**src/rtl/mrv32_ifu.sv**
```systemverilog
// MRV32 instruction fetch unit: holds the fetch PC, issues one outstanding
// word read at a time and buffers responses in a small FIFO for decode.
module mrv32_ifu #(
    parameter logic [31:0] RESET_PC   = 32'h0000_0000,
    parameter int          FIFO_DEPTH = 2
) (
    input  logic        clk,
    input  logic        rst_n,
    output logic        imem_req_valid,
    input  logic        imem_req_ready,
    output logic [31:0] imem_req_addr,
    input  logic        imem_rsp_valid,
    input  logic [31:0] imem_rsp_data,
    input  logic        imem_rsp_err,
    input  logic        redirect_valid,
    input  logic [31:0] redirect_pc,
    output logic        instr_valid,
    input  logic        instr_ready,
    output logic [31:0] instr,
    output logic [31:0] instr_pc,
    output logic        instr_fault
);
    localparam int               PTR_W     = (FIFO_DEPTH > 1) ? $clog2(FIFO_DEPTH) : 1;
    localparam int               CNT_W     = PTR_W + 1;
    localparam logic [CNT_W-1:0] DEPTH_CNT = CNT_W'(FIFO_DEPTH);

    typedef enum logic [1:0] {
        S_FETCH,
        S_WAIT,
        S_FLUSH_WAIT,
        S_HALT
    } state_e;

    typedef struct packed {
        logic [31:0] data;
        logic [31:0] pc;
        logic        fault;
    } entry_t;

    state_e           state_q, state_d;
    logic [31:0]      fetch_pc_q, fetch_pc_d;
    entry_t           fifo_q [FIFO_DEPTH];
    entry_t           fifo_d [FIFO_DEPTH];
    logic [PTR_W-1:0] wr_ptr_q, wr_ptr_d;
    logic [PTR_W-1:0] rd_ptr_q, rd_ptr_d;
    logic [CNT_W-1:0] count_q, count_d;
    entry_t           head_q, head_d;

    logic   fifo_full;
    logic   pc_misaligned;
    logic   req_fire;
    logic   pop;
    logic   push;
    entry_t push_entry;

    assign fifo_full     = (count_q == DEPTH_CNT);
    assign pc_misaligned = |fetch_pc_q[1:0];
    // Gated by rst_n so no request is presented while reset is held.
    assign imem_req_valid = rst_n && (state_q == S_FETCH) && !fifo_full && !pc_misaligned;
    assign imem_req_addr  = fetch_pc_q;
    assign req_fire       = imem_req_valid && imem_req_ready;

    assign instr_valid = (count_q != '0);
    assign pop         = instr_valid && instr_ready;
    assign instr       = head_q.data;
    assign instr_pc    = head_q.pc;
    assign instr_fault = head_q.fault;

    always_comb begin
        // NOTE: every always_comb output is defaulted first so no latch is inferred.
        state_d    = state_q;
        fetch_pc_d = fetch_pc_q;
        push       = 1'b0;
        push_entry = '0;

        case (state_q)
            S_FETCH: begin
                if (req_fire) begin
                    state_d    = S_WAIT;
                    fetch_pc_d = fetch_pc_q + 32'd4;
                end else if (pc_misaligned && !fifo_full) begin
                    push       = 1'b1;
                    push_entry = '{data: 32'h0, pc: fetch_pc_q, fault: 1'b1};
                    state_d    = S_HALT;
                end
            end
            S_WAIT: begin
                if (imem_rsp_valid) begin
                    push       = 1'b1;
                    push_entry = '{data: imem_rsp_data, pc: fetch_pc_q - 32'd4, fault: imem_rsp_err};
                    state_d    = imem_rsp_err ? S_HALT : S_FETCH;
                end
            end
            S_FLUSH_WAIT: begin
                if (imem_rsp_valid) state_d = S_FETCH;
            end
            default: ;
        endcase

        // A request still in flight after this edge must have its response dropped.
        if (redirect_valid) begin
            push       = 1'b0;
            fetch_pc_d = redirect_pc;
            if (req_fire ||
                (((state_q == S_WAIT) || (state_q == S_FLUSH_WAIT)) && !imem_rsp_valid))
                state_d = S_FLUSH_WAIT;
            else
                state_d = S_FETCH;
        end
    end

    always_comb begin
        fifo_d   = fifo_q;
        wr_ptr_d = wr_ptr_q;
        rd_ptr_d = rd_ptr_q;
        count_d  = count_q;
        head_d   = head_q;

        if (redirect_valid) begin
            wr_ptr_d = '0;
            rd_ptr_d = '0;
            count_d  = '0;
        end else begin
            if (push) begin
                fifo_d[wr_ptr_q] = push_entry;
                wr_ptr_d         = wr_ptr_q + PTR_W'(1);
            end
            if (pop) rd_ptr_d = rd_ptr_q + PTR_W'(1);
            count_d = count_q + CNT_W'(push) - CNT_W'(pop);
        end

        // Head outputs are registered and simply hold while the FIFO is empty.
        if (count_d != '0) head_d = fifo_d[rd_ptr_d];
    end

    always_ff @(posedge clk) begin
        // NOTE: sequential state uses non-blocking assignments so all flops sample pre-edge values.
        if (!rst_n) begin
            state_q    <= S_FETCH;
            fetch_pc_q <= RESET_PC;
            wr_ptr_q   <= '0;
            rd_ptr_q   <= '0;
            count_q    <= '0;
            head_q     <= '0;
        end else begin
            state_q    <= state_d;
            fetch_pc_q <= fetch_pc_d;
            wr_ptr_q   <= wr_ptr_d;
            rd_ptr_q   <= rd_ptr_d;
            count_q    <= count_d;
            head_q     <= head_d;
        end
    end

    // NOTE: FIFO storage is deliberately not reset; count_q guards every read of it.
    always_ff @(posedge clk) begin
        fifo_q <= fifo_d;
    end

endmodule

```
**config.mk**
```make
export PLATFORM = ihp-sg13g2
export DESIGN_NAME = mrv32_ifu
export DESIGN_NICKNAME = d
export VERILOG_FILES = /design/src/rtl/mrv32_ifu.sv
export SDC_FILE = /design/constraint.sdc
export NUM_CORES = 1
export LEC_CHECK = 0
export ABC_CLOCK_PERIOD_IN_PS = 4490
export BUFFER_PORTS_ARGS = -buffer_cell sg13g2_buf_2
export CORE_MARGIN = 24
export CORE_UTILIZATION = 55
export CTS_CLUSTER_DIAMETER = 100
export DETAILED_ROUTE_END_ITERATION = 16
export PLACE_DENSITY = 0.81
export SETUP_SLACK_MARGIN = 0.4
export SYNTH_ARGS = -nofsm -noshare
export SYNTH_HDL_FRONTEND = slang
export SYNTH_SLANG_ARGS = --single-unit
```
**constraint.sdc**
```tcl
create_clock -name clk -period 4.49 [get_ports clk]
set_clock_uncertainty 0.2 [all_clocks]
set_input_delay 0.6735 -clock clk [delete_from_list [all_inputs] [get_ports clk]]
set_output_delay 0.6735 -clock clk [all_outputs]
set_load 0.1 [all_outputs]
```
==> results of run 1 <==
==> layout make-up <==
| type | count | area [µm²] |
|---|---|---|
| tie | 233 | 1690 |
| sequential | 233 | 11400 |
| inverter | 135 | 737 |
| timing repair buffer | 302 | 2500 |
| clock inverter | 1 | 5.44 |
| fill | 1959 | 13400 |
| clock buffer | 42 | 1710 |
| multi-input combinational | 838 | 9270 |
==> sequential cells by signal, summed over array words and instances (netlist names) <==
register / count
fifo_q: 130
rd_ptr_q: 1
wr_ptr_q: 1
instr_pc: 32
state_q: 2
instr: 32
count_q: 2
instr_fault: 1
imem_req_addr: 32
==> worst reg2reg max path, delay by kind of cell, from the launching register on <==
kind	cells	stage delay, ns
DFF	1	0.29
AOI/OAI and AO/OA	2	0.59
buffers and inverters	3	0.68
and+or+nand+nor	2	0.45
muxes	2	0.33
==> cells in the mapped netlist (3+ instances only) <==
| master | n |
|---|---|
| nand3b_1 | 3 |
| and4_1 | 3 |
| xor2_1 | 10 |
| xnor2_1 | 19 |
| buf_2 | 39 |
| inv_1 | 134 |
| or2_1 | 15 |
| nand4_1 | 18 |
| nor4_1 | 20 |
| buf_4 | 20 |
| nor4_2 | 12 |
| buf_8 | 9 |
| and2_1 | 13 |
| nand2_1 | 92 |
| nand2b_1 | 23 |
| mux2_1 | 120 |
| dfrbpq_1 | 233 |
| buf_1 | 62 |
| a22oi_1 | 10 |
| or3_1 | 3 |
| nor2b_1 | 7 |
| nand3_1 | 68 |
| nor3_1 | 26 |
| a221oi_1 | 28 |
| a21oi_1 | 90 |
| and3_1 | 36 |
| nor3_2 | 5 |
| nor2_1 | 61 |
| a21o_1 | 14 |
| nor2_2 | 5 |
| o21ai_1 | 129 |
| or4_1 | 6 |
==> worst max-delay path by stage <==
| stage | startpoint | endpoint | slack, ns | cells after the start |
|---|---|---|---|---|
| floorplan | rst_n | imem_req_addr[27] | 2.51 | 8 |
| global placement | imem_rsp_valid | instr[7] | 1.66 | 9 |
| detailed placement | imem_rsp_valid | instr[6] | 1.57 | 9 |
| CTS | imem_req_addr[1] | instr[6] | 1.83 | 9 |
| global route | imem_req_addr[1] | instr[6] | 1.60 | 9 |
| finish | imem_req_addr[1] | instr[6] | 1.82 | 9 |
==> power by group through the flow <==
stage | combinational, mW | sequential, mW | clock (mW)
2_1_floorplan | 0.518 | 3.47 | 0
3_3_place_gp | 0.832 | 3.32 | 0
3_5_place_dp | 0.856 | 3.33 | 0
4_1_cts | 0.865 | 3.31 | 1.84
5_1_grt | 0.954 | 3.33 | 1.92
6_report | 0.869 | 3.31 | 1.83
==> placed cells by master, fill, tap and decap left out, drive strengths merged <==
cell type | Yosys | final
buf | 130 | 344
dfrbpq | 233 | 233
tiehi | 1 | 233
inv | 135 | 136
o21ai | 129 | 129
mux2 | 120 | 120
nand2 | 92 | 92
a21oi | 91 | 91
nand3 | 68 | 68
nor2 | 66 | 66
and3 | 36 | 36
nor4 | 32 | 32
nor3 | 31 | 31
a221oi | 28 | 28
nand2b | 23 | 23
xnor2 | 19 | 19
nand4 | 18 | 18
or2 | 15 | 15
a21o | 14 | 14
and2 | 13 | 13
a22oi | 10 | 10
xor2 | 10 | 10
nor2b | 8 | 8
or4 | 6 | 6
nand3b | 3 | 3
or3 | 3 | 3
and4 | 3 | 3
==> logic make-up (layout without fill, tap and decap cells) <==
family,count (synthesis),after routing
simple gates,417,417
compound gates,272,272
buf+inv,265,480
flops,233,233
mux,120,120
xor+xnor,29,29
other cells,1,233
==> layer usage <==
metal   part of all wire (%)  routed length [µm]
Metal4                   2.9                1400
Metal3                    46               22000
Metal2                    51               24400
Metal5                     0                   0
==> results.txt, run 1 <==
- Outcome: finished clean
- Clock root buffer master: buf_8
- Total chip power: 6.01 mW
* Depth of the CTS H-tree: 3
- The die is 251 µm tall.
* Setup_tns: 0 ns
* Max Cap Violations: 0
- RSZ-0062 raised after global routing: false
* Worst min-delay path endpoint: fifo_q[15]
- With fillers left out, the area of the finished cells amounts to 27300 µm².
- Summed over its instances, the top area cell type makes up 50.2% of the synthesized netlist area.
- Area share of and/or/nand/nor cells after synthesis: 17.5%
- Global-route wire length before repair: 74600 µm
- Starting density of the core: 55.9%
- After synthesis, the largest family of logic cells by area is simple AND/OR/NAND/NOR gates.
* Crit-path slowest cell: a21oi_1
- Maximum root-to-sink buffer count: 3
- Cells with a size suffix above 1 make up 13.2% of the layout.
- Number of DRC markers after the initial detailed-route iteration: 574
* Metal3 routing resource usage after global routing: 16.6%
* Count of hold-fix buffers inserted at cts: 0
* Total placed cells including tap cells: 1741
- Startpoint kind of the worst setup timing path: flop
- Placement Rows: 53
* Critical path fanouts, max: 8
* Dpl cell area: 25600 µm²
- The critical path goes through or2_1 > nand3_1 > a21oi_1 > buf_1 > buf_1 > buf_1 > mux2_1 > mux2_1 > o21ai_1.
- In the synthesized netlist the dominant register cell turns out to be dfrbpq_1.
- The analysis attributes to cell leakage a power of 996 nW.
- The clock period could shrink to 2.67 ns.
- The area growth from synthesis to layout is 20.2%.
- Counting stages on the worst path, the most repeated cell is buf_1.
- Pins over their fanout limit: 0
- Setup violations remaining at the end of the flow were counted as 0.
* Filler-free cell count of the finished design: 1784
* Multiplexer area fraction after synthesis: 9.58%
* Total global routing track utilization: 10.1%
- Counting cells, the worst reg-to-reg path comes to 9.
- Of the synthesized area, sequential elements account for 50.2%.
- Pre-antenna DRT Iters: 5
* Clock slew seen by the registers of the worst setup and hold paths: 0.03 ns
- Horizontal die dimension: 251 µm
- Kind of path behind the tightest hold check: reg2reg
- Pin count of the biggest net entering global routing: 9
* Arrival time of data at the critical path endpoint: 2.63 ns
- The worst setup path is captured at a flop.
* Final WL: 47800 µm
* Final period util: 59.6%
- At the end of routability-driven placement, the weighted congestion stood at 0.538.
- The count of final hold-check violations was 0.
- The tightest hold path in the finished design has a slack of 0.0830 ns.
* Kind of critical path: reg2reg
- Number of CTS-inserted buffers: 39
- Cell area after synthesis: 22700 µm²
- In this run switching power makes up 21.1% of total power.
- Global routing finished with a remaining overflow of 0.
- Along the worst hold path, the cell count comes to 2.
- Timing analysis after detailed placement gives a worst setup slack of 1.57 ns.
* Setup slack of the worst register-to-register path: 1.82 ns
- In the post-route analysis, the smallest setup slack over all paths is 1.82 ns.
* Count of instances resized after the clock tree is built: 0
* Worst-skew pair later-pin latency: 0.29 ns
- The startpoint identified for the worst hold timing path is fifo_q[15].
* Number of buffers inserted to repair setup after CTS: 0
- 170 I/O pins were placed.
- Number of warnings printed during yosys synthesis: 1
- Detail Placement HPWL: 38100 µm
- Cell count after synthesis: 1337
- Power share of the clock group: 30.5%
- NetSw: 1.27 mW
- Max-slew headroom: 80.4%
- Reg-to-Reg End: instr[6]
* Port-buffer cells: 169
- Peak-usage layer in the global routing report: Metal2
- Number of routed nets with antenna violations: 0
* Peak supply drop: 0.00412 V
- Summing the areas of all compound-gate instances in the mapped netlist gives 11.9% of the synthesized area.
* Initial antenna violation count: 0
- Area of the core: 40700 µm²
- Fmax: 374 MHz
- Unique masters post-synth: 36
* Area enclosed by the die boundary: 63200 µm²
- Final Max Tran Viols: 0
* Crit-path max cell delay: 0.50 ns
* Diodes inserted: 0
* Total number of vias: 10318
* CTS sink count: 233
- Int Pwr: 4.74 mW
- DR WL/cell: 26.8 µm
- Global routing used 24.6% of the available Metal2 tracks.
- Average size of a mapped cell: 17.0 µm²
* Global routing Metal4 resource utilization: 0.00696%
* Total of flip-flops plus latches after synthesis: 233
- CTS tree: done
- Final nets: 1853
* Family with the most delay on the worst path: buffers and inverters
* Data required time at the worst endpoint: 4.44 ns
* Combinational cell fraction of total power: 14.5%
* Via count of the first global-routing pass: 10882
- Of the total power, registers draw 55.1%.
- The critical path contains buffers and inverters numbering 3 combined.
* Num tapcells: 0
- Slew at the pin closest to its max-slew limit: 0.491 ns
- Total power density per cell area: 220 nW/µm²
- DR DRC count: 0
- dfrbpq_1 takes more of the synthesized area than any other cell.
- In the post-synthesis netlist, the biggest area contributors are dfrbpq_1, mux2_1, o21ai_1.
- Layout Utilization: 67.2%
- Vias per inst: 5.78
- After Yosys synthesis, XOR and XNOR cells account for 1.85% of the synthesized area.
- RR Startpoint: imem_req_addr[1]
Power figures use the tool's default switching activity.
==> run 2, diff against run 1 <==
ABC_CLOCK_PERIOD_IN_PS = 2380   (was 4490)
CORE_UTILIZATION = 53   (was 55)
PLACE_DENSITY = 0.82   (was 0.81)
clock period = 2.38 ns   (was 4.49 ns; I/O delays follow)
==> run 2 against run 1 <==
- register-to-register slack worse by 1.3 ns
- die area is 3.0% higher
- setup slack worse by 1.3 ns
- maximum frequency is 44% higher
- combinational power is 93% higher
- count of clock-buffer cells in the layout stayed put
- power is 90% higher
- critical endpoint is now instr_pc[20]
==> results.txt, run 2 (synthesized netlist as in run 1, its figures left out) <==
* Outcome: finished clean
* Worst-skew pair later-pin latency: 0.30 ns
* Startpoint kind of the worst setup timing path: flop
- Setup repair after global routing left no endpoint under its margin.
* Total number of cells along the worst setup path: 9
* Dpl cell area: 25800 µm²
* Final Setup Violations: 0
- For this design, the slowest cell found on the critical path is dfrbpq_2.
- Total chip power: 11.4 mW
- Global routing consumed, over all layers together, 9.80% of the routing resources.
- Num tapcells: 0
- Layout Utilization: 65.9%
* Total number of vias: 10667
- The worst register-to-register path ends at instr_pc[20].
- At the worst endpoint, the required time is 2.34 ns.
- At the pin with the least slew margin, the transition time is 0.402 ns.
* Vias per inst: 5.83
- Family with the most delay on the worst path: simple AND/OR/NAND/NOR gates
- Pin count of the biggest net entering global routing: 9
- Input and output buffers added on the ports amount to 169.
- The number of cells on the worst reg-to-reg path is 9.
- The clock passes through at most 3 buffers.
- The number of global-route vias before repair was 10889.
- Global-route wire length before repair: 75200 µm
* Critical path fanouts, max: 8
* Leakage power: 1070 nW
- Total power density per cell area: 409 nW/µm²
* I/O pin total: 170
* Final WL: 49000 µm
- DR DRC count: 0
- The worst hold path belongs to the class in2reg.
- For this run, the slowest stage of the critical path takes 0.22 ns.
- The max-fanout violation count was 0.
* CTS tree: done
- The first TritonRoute pass finished after 5 iterations.
- Initial antenna violation count: 0
- Setup_tns: 0 ns
* Die Ht: 255 µm
* Peak supply drop: 0.0123 V
- Sum of buffers and inverters on the critical path: 3
- Flip-flop count of the largest register, all copies and words added: 130
- Number of CTS-inserted buffers: 39
- Max-cap violations in this run came to 0.
- Leaving out fill and tap cells, the most frequent cells in the layout are tiehi, dfrbpq_1, buf_2.
- Aggregate global routing overflow: 0
- The detailed router put a total of 25000 µm of wire on Metal2.
- Worst min-delay path endpoint: imem_req_addr[13]
- Most frequent standard cell in the layout excluding fill and tap cells: tiehi
- Hold path startpoint: redirect_pc[13]
- Final hold violation count: 0
* Cell with the most instances on the worst path: buf_2
- More flip-flops sit in one register than any other, and that register is fifo_q.
* Placement Rows: 54
- Final Max Tran Viols: 0
- The clock drives 233 sinks.
* Final period util: 78.1%
* Fill count: 2060
- Once detail routing completed, the nets flagged for antenna violations numbered 0.
- After detailed routing, the average wire length per cell comes to 26.8 µm.
- In the final layout, the share of cells above drive strength 1 is 15.8%.
* Metal3 routed wirelength: 22200 µm
* Fmax: 538 MHz
- The tree is rooted in a buf_8.
- For this configuration, the core starts out at a cell density of 53.8%.
- Total placed cells including tap cells: 1764
- Clock slew seen by the registers of the worst setup and hold paths: 0.03 ns
* Time the final worst path needs with I/O delays and setup: 1.86 ns
* Setup slack of the worst register-to-register path: 0.52 ns
- After the first detailed-routing iteration, the DRC count stood at 757.
- Final hold analysis gives a worst-case slack of 0.0626 ns.
- Final nets: 1899
- The HPWL after detailed placement is 38800 µm.
* PnR worst setup slack: 0.522 ns
* Relative area change from synthesis to final layout: 22.5%
- Depth of the CTS H-tree: 3
- The startpoint identified for the worst register-to-register timing path is state_q[0].
- At the end of routability-driven placement, the weighted congestion stood at 0.540.
- Diodes inserted: 0
- Cell depth of the worst hold path: 3
* Critical path capture point type: flop
- Headroom to the max-slew limit came out at 84.0%.
- Place WS: 0.235 ns
- Routed length on Metal4: 1750 µm
- Area enclosed by the die boundary: 65100 µm²
* Horizontal die dimension: 255 µm
- Design area: 27800 µm²
- In this run, post-CTS hold repair placed 0 buffers.
* Cell chain of the critical path: or2_2 > nor3_2 > buf_2 > buf_2 > buf_1 > nor4_1 > a221oi_1 > nand2_1 > a21oi_1
- Kind of critical path: reg2reg
* Area of the core: 42200 µm²
* Arrival time of data at the critical path endpoint: 1.82 ns
* Filler-free cell count of the finished design: 1830
[run 2: cell count changes in the layout (fill, tap and decap cells not counted), sizes merged]
| cell | delta |
|---|---|
| buf | +46 |
[run 2: area by class of cell]
cell class	count	area (µm²)	share of cell area, %
clock buffers	42	1710	6.14
clock inverters	1	5.44	0.0196
inverters	135	737	2.65
multi-input cells	838	9320	33.5
flip-flops and latches	233	11400	41.0
tie cells	233	1690	6.07
repair buffers	348	2960	10.6
[run 2: layer usage]
layer	part of all wire, %	up-vias	global-route usage [%]
Metal4	3.6	4	0.113
Metal3	45	317	16.0
Metal2	51	4852	23.9
Metal5	0.020	-	0
Metal1	-	5494	-
[run 2: worst register-to-register path, stage delays in order, from the launching register on]
cell,delay [ns]
dfrbpq_2,0.22
or2_2,0.19
nor3_2,0.16
buf_2,0.15
buf_2,0.13
buf_1,0.18
nor4_1,0.09
a221oi_1,0.21
nand2_1,0.11
a21oi_1,0.09
[run 2: worst max path at each step]
| stage | start | end | slack [ns] |
|---|---|---|---|
| after floorplan | imem_req_addr[0] | imem_req_addr[27] | 0.40 |
| after global placement | imem_rsp_valid | instr[2] | 0.26 |
| after detailed placement | imem_rsp_valid | instr[24] | 0.23 |
| after CTS | imem_req_addr[0] | imem_req_valid | 0.40 |
| after global routing | imem_req_addr[6] | instr_pc[26] | 0.37 |
| final | state_q[0] | instr_pc[20] | 0.52 |
[run 2: power breakdown]
group	total, mW	internal [mW]	switching, mW
clock network	3.46	2.29	1.17
registers	6.25	6.08	0.163
logic	1.68	0.599	1.08
total	11.4	8.97	2.42
[run 2: what timing repair did]
item / in CTS / in global routing
resized for setup: 2 / 32
pin swaps: 3 / 18
hold endpoints to repair: 0 / 0
endpoints found under the setup margin: 33 / 107
setup buffers: 5 / 18
